`config.mk`:
```
export PLATFORM = ihp-sg13g2
export DESIGN_NAME = result_ram_reader
export DESIGN_NICKNAME = d
export VERILOG_FILES = /design/src/rtl/result_rd_pkg.sv /design/src/rtl/result_ram_reader.sv
export SDC_FILE = /design/constraint.sdc
export NUM_CORES = 1
export LEC_CHECK = 0
export ABC_CLOCK_PERIOD_IN_PS = 1300
export BUFFER_PORTS_ARGS = -buffer_cell sg13g2_buf_4
export CORE_UTILIZATION = 40
export DETAILED_ROUTE_END_ITERATION = 10
export GPL_TIMING_DRIVEN = 0
export PLACE_DENSITY = 0.71
export SLEW_MARGIN = 40
export SYNTH_ARGS = -nofsm -noshare
export SYNTH_HDL_FRONTEND = slang
export SYNTH_SLANG_ARGS = --single-unit
```
`constraint.sdc`:
```
create_clock -name clk -period 1.3 [get_ports clk]
set_input_delay 0.26 -clock clk [delete_from_list [all_inputs] [get_ports clk]]
set_output_delay 0.26 -clock clk [all_outputs]
set_load 0.01 [all_outputs]
```
`src/rtl/result_rd_pkg.sv`:
```
`default_nettype none
// ============================================================================
// Module      : result_rd_pkg
// Description : Shared widths and FSM state encoding for the result RAM reader.
// Revision    : 1.0 - initial release
// ============================================================================
package result_rd_pkg;

    localparam int c_ADDR_W = 3;
    localparam int c_DATA_W = 8;
    localparam int c_CNT_W  = c_ADDR_W + 1;

    typedef enum logic [1:0] {
        IDLE    = 2'd0,
        READ    = 2'd1,
        CAPTURE = 2'd2,
        PRESENT = 2'd3
    } state_t;

endpackage
`default_nettype wire

```
`src/rtl/result_ram_reader.sv`:
```
`default_nettype none
// ============================================================================
// Module      : result_ram_reader
// Description : Drains a wrapping range of the result RAM onto a valid/ready
//               stream, one beat per read, with last-beat flag and done pulse.
// Revision    : 1.0 - initial release
// ============================================================================
module result_ram_reader
    import result_rd_pkg::*;
#(
    parameter int ADDR_W = c_ADDR_W,
    parameter int DATA_W = c_DATA_W,
    parameter int CNT_W  = c_CNT_W
) (
    input  logic              clk,
    input  logic              reset,
    input  logic              start,
    input  logic [ADDR_W-1:0] base_addr,
    input  logic [CNT_W-1:0]  count,
    output logic              ram_rd_en,
    output logic [ADDR_W-1:0] ram_rd_addr,
    input  logic [DATA_W-1:0] ram_rd_data,
    output logic              out_valid,
    output logic [DATA_W-1:0] out_data,
    output logic              out_last,
    input  logic              out_ready,
    output logic              busy,
    output logic              done
);

    state_t              r_state;
    state_t              w_state_next;
    logic [ADDR_W-1:0]   r_addr;
    logic [ADDR_W-1:0]   r_rd_addr_hold;
    logic [CNT_W-1:0]    r_rem;
    logic                r_out_valid;
    logic [DATA_W-1:0]   r_out_data;
    logic                r_out_last;
    logic                r_done;

    always_comb begin
        w_state_next = r_state;
        unique case (r_state)
            IDLE:    if (start && (count != '0)) w_state_next = READ;
            READ:    w_state_next = CAPTURE;
            CAPTURE: w_state_next = PRESENT;
            PRESENT: begin
                if (out_ready) begin
                    w_state_next = (r_rem != '0) ? READ : IDLE;
                end
            end
            default: w_state_next = IDLE;
        endcase
    end

    always_ff @(posedge clk) begin
        if (!reset) begin
            r_state        <= IDLE;
            r_addr         <= '0;
            r_rd_addr_hold <= '0;
            r_rem          <= '0;
            r_out_valid    <= 1'b0;
            r_out_data     <= '0;
            r_out_last     <= 1'b0;
            r_done         <= 1'b0;
        end else begin
            r_state <= w_state_next;
            r_done  <= 1'b0;
            unique case (r_state)
                IDLE: begin
                    if (start) begin
                        if (count != '0) begin
                            r_addr <= base_addr;
                            r_rem  <= count;
                        end else begin
                            r_done <= 1'b1;
                        end
                    end
                end
                READ: begin
                    r_rd_addr_hold <= r_addr;
                end
                CAPTURE: begin
                    r_out_data  <= ram_rd_data;
                    r_out_valid <= 1'b1;
                    r_out_last  <= (r_rem == CNT_W'(1));
                    r_addr      <= r_addr + ADDR_W'(1);
                    r_rem       <= r_rem - CNT_W'(1);
                end
                PRESENT: begin
                    if (out_ready) begin
                        r_out_valid <= 1'b0;
                        r_out_last  <= 1'b0;
                        if (r_rem == '0) r_done <= 1'b1;
                    end
                end
                default: ;
            endcase
        end
    end

    // Address is driven live during READ and frozen afterwards so the RAM port sees a stable value.
    assign ram_rd_en   = (r_state == READ);
    assign ram_rd_addr = ram_rd_en ? r_addr : r_rd_addr_hold;
    assign out_valid   = r_out_valid;
    assign out_data    = r_out_data;
    assign out_last    = r_out_last;
    assign busy        = (r_state != IDLE);
    assign done        = r_done;

endmodule
`default_nettype wire

```
==> flow_summary.ini, run 1 <==
[synthesis]
synthTopCellsByArea = dfrbpq_1 (53%), nand2_1 (8.2%), a21oi_1 (6.8%)
synthFlopType = dfrbpq_1
syn_avg_cell_area_um2 = 15.8
yosysSeqAreaShare = 0.528
ys_warn_count = 1
synth.top_cell.area_share = 0.528
ys_ff_latch = 23
netlist_instances = 135
netlist_area_mm2 = 0.00214
synth_largest_area_cell = dfrbpq_1
ys_types = 25

[job]
cap_violations = 0

[cts]
cts_buffers = 5
cts_tree = done
worstSkewPairLatency_ps = 200
clockBufferDepth = 2
clkTransAtPathRegs_ps = 40
postCtsHoldBufs = 0
ctsHtreeMaxLevel = 2
cts_root_buffer = buf_4
cts.sinks = 23

[die]
row_count = 18
die_x_um = 108
nWellTaps = 0
core-area_mm2 = 0.00493
start_util = 0.433
io_pins = 35
die_h_um = 108
dieArea_mm2 = 0.0117

[placed_design]
place_inst = 196
gp_congestion = 0.486
dpl_worst_slack_ps = 50.8
dp_hpwl_um = 3600
io_buffers = 34

[cells_and_area]
synthToLayoutAreaGrowth_pct = 38.6
finalNetCount = 227
diodes = 0
post_layout_nonfiller_instances = 207
drive_above_1_share = 0.227

[timing]
tightestPinTransition_ps = 333
slew_viol_final = 0
finalHoldViolCount = 0
drv_fanout = 0
skew_ps = 8.77
slew_headroom = 0.867
fmax_ghz = 0.826
fin_ws_ps = 88.9
finalCritPeriodShare = 0.932
fin_crit_ps = 1210
setup_violations = 0
rsz0062_at_grt = false
holdWs_ps = 234
tns_ps = 0

[worst_setup_path]
cp_num_buf_inv = 4
slowest_stage = dfrbpq_1
cp-end-kind = output port
reg2regPathDepth = 10
start_kind = flip-flop
critPathTopFamily = buffers and inverters
r2r_end = r_rd_addr_hold[2]
r2r_setup_slack_ps = 170
critPathKind = flip-flop to output port
crit_chain = buf_1, buf_2, inv_1, nand2_1, buf_4
required_ps = 1040
r2r-start = r_state[0]
critPathMaxFanout = 8
critPathMaxStageDelay_ps = 230
cp_data_arrival_time_ps = 950

[min_path]
hold_class = primary input to flip-flop
whs_endpoint = out_data[7]
min-delay-start = ram_rd_data[7]
worstHoldPathCells = 3

[routing]
totalWireLength_um = 4540
drt_iter0_drc = 143
wire_per_inst_um = 21.9
num_vias = 1130
drt_pass1_iterations = 4
drc = 0
via_per_inst = 5.46
antenna_left = 0

[grt]
grt_antenna_before_repair = 0
grt_pass1_vias = 1125
grt_max_degree = 9
track_usage = 0.0575
grt_pass1_wl_um = 7370
use_metal4 = 0
gr-usage-metal2 = 0.158
grtUsagemetal3 = 0.0820
gr-max-usage-layer = Metal2
grt_overflow = 0

[pwr]
power_per_cell_area_mw_per_mm2 = 565
ir_worst_vdd_v = 0.00535
leakage_uw = 0.140
p_total_uw = 1670

[status]
status = finished clean
-- worst min-delay path, cell delays in order --
cell	delay [ps]
buf_4	60
nand2_1	30
a21oi_1	50
-- metal layers --
layer | routed length (µm) | share of wire
Metal2 | 2470 | 0.54
Metal3 | 1930 | 0.42
Metal4 | 143 | 0.031
Metal5 | 0 | 0
-- power by group --
group,switching [µW],internal (µW)
Clock,159,144
Combinational,151,151
Sequential,29.4,1040
-- kinds of logic (layout without fill, tap and decap cells) --
group | Yosys count | count (layout) | share of synthesized area
AOI/OAI and AO/OA | 39 | 39 | 0.181
DFF | 23 | 23 | 0.528
other | 1 | 23 | 0.00340
buffers and inverters | 16 | 66 | 0.0578
muxes | 2 | 2 | 0.0170
and+or+nand+nor | 54 | 54 | 0.213
-- flip-flops by register name (all words and copies together), names as in the netlist --
name / cells
out_data: 8
r_rem: 4
r_addr: 3
r_rd_addr_hold: 3
r_state: 2
done: 1
out_last: 1
out_valid: 1
-- stage by stage --
step                 util  area, µm²
floorplan               -       2300
global route        0.600       2960
finish              0.600       2960
CTS                 0.595       2930
detailed placement  0.573       2830
global placement    0.565       2790
-- repair_timing --
action                                  CTS  global route
pin swaps                                 1             1
setup buffers                             2             4
endpoints found under the setup margin    4             4
cloned                                    0             0
gates resized for setup                   2             3
-- Yosys cell counts, types with 2 or more instances --
cell type	instances
nand2_1	24
dfrbpq_1	23
a21oi_1	16
o21ai_1	14
inv_1	9
nor2_1	7
and2_1	6
a221oi_1	4
a22oi_1	4
nor2b_1	4
buf_1	3
buf_4	3
and3_1	2
mux2_1	2
nand2b_1	2
nand3_1	2
nor3_1	2
-- worst max path at each step --
stage / from / end / slack [ps] / cells past startpoint
2_1_floorplan: count[0] / r_addr[2] / 300 / 6
3_3_place_gp: count[0] / r_addr[2] / 200 / 7
3_5_place_dp: r_state[0] / r_rem[1] / 50 / 8
4_1_cts: r_state[0] / ram_rd_addr[2] / 10 / 6
5_1_grt: r_state[1] / busy / 8 / 5
6_report: r_state[1] / busy / 90 / 5
-- final cells by class --
type                    count  area, µm²
clock buffers               5       72.6
tie cells                  23        167
repair buffers             45        599
fillers                   271       1970
plain buffers               6       59.9
clock inverters             1       5.44
inverters                   9       49.0
flip-flops and latches     23       1130
multi-input cells          95        878
-- placed cells by master, fill, tap and decap left out, types with 2 or more instances in the layout --
cell type,synthesis,final
buf_2,1,2
tiehi,1,23
buf_4,3,42
nand2_1,24,24
and2_1,6,6
a22oi_1,4,4
mux2_1,2,2
buf_1,3,11
o21ai_1,14,14
nor2b_1,4,4
nand3_1,2,2
inv_1,9,10
dfrbpq_1,23,22
and3_1,2,2
nor3_1,2,2
a221oi_1,4,4
nand2b_1,2,2
a21oi_1,16,16
nor2_1,7,7
Power figures use the tool's default switching activity.
==> run 2: changes to the inputs <==
--- a/config.mk
+++ b/config.mk
@@ -11,6 +11,7 @@
 export DETAILED_ROUTE_END_ITERATION = 10
 export GPL_TIMING_DRIVEN = 0
 export PLACE_DENSITY = 0.71
+export SETUP_SLACK_MARGIN = 0.4
 export SLEW_MARGIN = 40
 export SYNTH_ARGS = -nofsm -noshare
 export SYNTH_HDL_FRONTEND = slang
==> flow_summary.ini, run 2 (same netlist as run 1, synthesis figures left out) <==
[cells_and_area]
multi_input_area_um2 = 911
drive_above_1_share = 0.323
final_cell_mix = buf_4 (39), tiehi (23), dfrbpq_1 (21)
mostFrequentLayoutCell = buf_4
finalNetCount = 249
finalInstanceArea_mm2 = 0.00341
regArea_mm2 = 0.00113
diodes = 0
nFillCells = 223
synthToLayoutAreaGrowth_pct = 59.8
largest_reg_flops = 8

[worst_setup_path]
cp-end-kind = flip-flop
cp_data_arrival_time_ps = 1250
critPathKind = flip-flop to flip-flop
required_ps = 1360
start_kind = flip-flop
critPathMaxFanout = 4

[cts]
postCtsHoldBufs = 0
cts_tree = done
clockBufferDepth = 2
cts_buffers = 5
cts.sinks = 23
worstSkewPairLatency_ps = 190
ctsHtreeMaxLevel = 2
clkTransAtPathRegs_ps = 40
cts_root_buffer = buf_4

[timing]
finalHoldViolCount = 0
setup_violations = 0
slew_headroom = 0.881
skew_ps = 4.79
holdWs_ps = 243
finalCritPeriodShare = 0.915
slew_viol_final = 0
tns_ps = 0
rsz0062_at_grt = true
fin_crit_ps = 1190
tightestPinTransition_ps = 299
drv_fanout = 0
fmax_ghz = 0.841

[routing]
drt_iter0_drc = 98
totalWireLength_um = 5270
wire_per_inst_um = 23.0
drt-metal2-wl_um = 2910
drc = 0
dr_wl_metal4_um = 223
drt_pass1_iterations = 4
via_per_inst = 5.40
metal3WireLength_um = 2130
num_vias = 1236
antenna_left = 0

[grt]
track_usage = 0.0605
grt_pass1_vias = 1220
grt_max_degree = 9
grt_overflow = 0
grt_antenna_before_repair = 0
grt_pass1_wl_um = 7800

[pwr]
leakage_uw = 0.129
p_sw_frac = 0.205
internal-power_uw = 1450
clock_power_share = 0.159
ir_worst_vdd_v = 0.00278
power_frac_seq = 0.584
power_per_cell_area_mw_per_mm2 = 535
power.share.combinational = 0.257
p_switching_uw = 375

[die]
row_count = 18
die_h_um = 108
core-area_mm2 = 0.00493
die_x_um = 108
start_util = 0.433
nWellTaps = 0
io_pins = 35
dieArea_mm2 = 0.0117

[job]
cap_violations = 0

[status]
status = finished clean

[placed_design]
placedInstanceArea_mm2 = 0.00283
io_buffers = 34
dp_hpwl_um = 3600
gp_congestion = 0.491

[min_path]
hold_class = primary input to flip-flop
[run 2: final cells by class]
| type | instances | share of cell area |
|---|---|---|
| timing repair buffer | 66 | 0.285 |
| clock buffer | 5 | 0.0213 |
| clock inverter | 1 | 0.00159 |
| inverter | 9 | 0.0170 |
| buffer | 7 | 0.0282 |
| multi-input combinational | 95 | 0.267 |
| tie | 23 | 0.0489 |
| sequential | 23 | 0.331 |
[run 2: power groups by stage]
| stage | Sequential, µW | Combinational, µW | Clock (µW) |
|---|---|---|---|
| floorplan | 1070 | 161 | 0 |
| global placement | 1070 | 276 | 0 |
| detailed placement | 1070 | 290 | 0 |
| CTS | 1060 | 401 | 303 |
| global route | 1070 | 500 | 334 |
| finish | 1070 | 469 | 290 |
[run 2: layer usage]
metal   part of all wire  global-route usage
Metal3              0.41              0.0829
Metal2              0.55               0.168
Metal4             0.042             0.00364
Metal5                 0                   0
[run 2: critical path, cell delays in order (launching register included)]
cell and delay (ps):
dfrbpq_2 200, buf_8 80, buf_16 70, buf_16 70
buf_16 70, nand2b_1 90, buf_1 80, buf_1 70
buf_1 60, buf_2 80, nor2_2 60, o21ai_1 70
a21oi_1 80
[run 2: what timing repair did]
action | 4_1_cts | 5_1_grt
setup buffers | 19 | 8
endpoints found under the setup margin | 27 | 28
resized for setup | 36 | 13
pin swaps | 9 | 7
cloned | 0 | 0
[run 2: stage by stage]
stage / cells / setup WS [ps] / utilization / total power (µW)
floorplan: 157 / 302 / - / 1230
global placement: 191 / 183 / 0.565 / 1350
detailed placement: 196 / 52.3 / 0.573 / 1360
CTS: 221 / 93.0 / 0.659 / 1770
global route: 229 / 61.0 / 0.692 / 1900
finish: 229 / 111 / 0.692 / 1830
[run 2: worst paths after layout]
| path | from | endpoint | slack [ps] | depth (start not counted) |
|---|---|---|---|---|
| worst max-delay path | r_state[0] | r_rem[1] | 110 | 12 |
| worst min-delay path | ram_rd_data[1] | out_data[1] | 240 | 3 |
| worst max register to register | r_state[0] | r_rem[1] | 110 | 12 |
| worst min register to register | out_data[1] | out_data[1] | 300 | 2 |
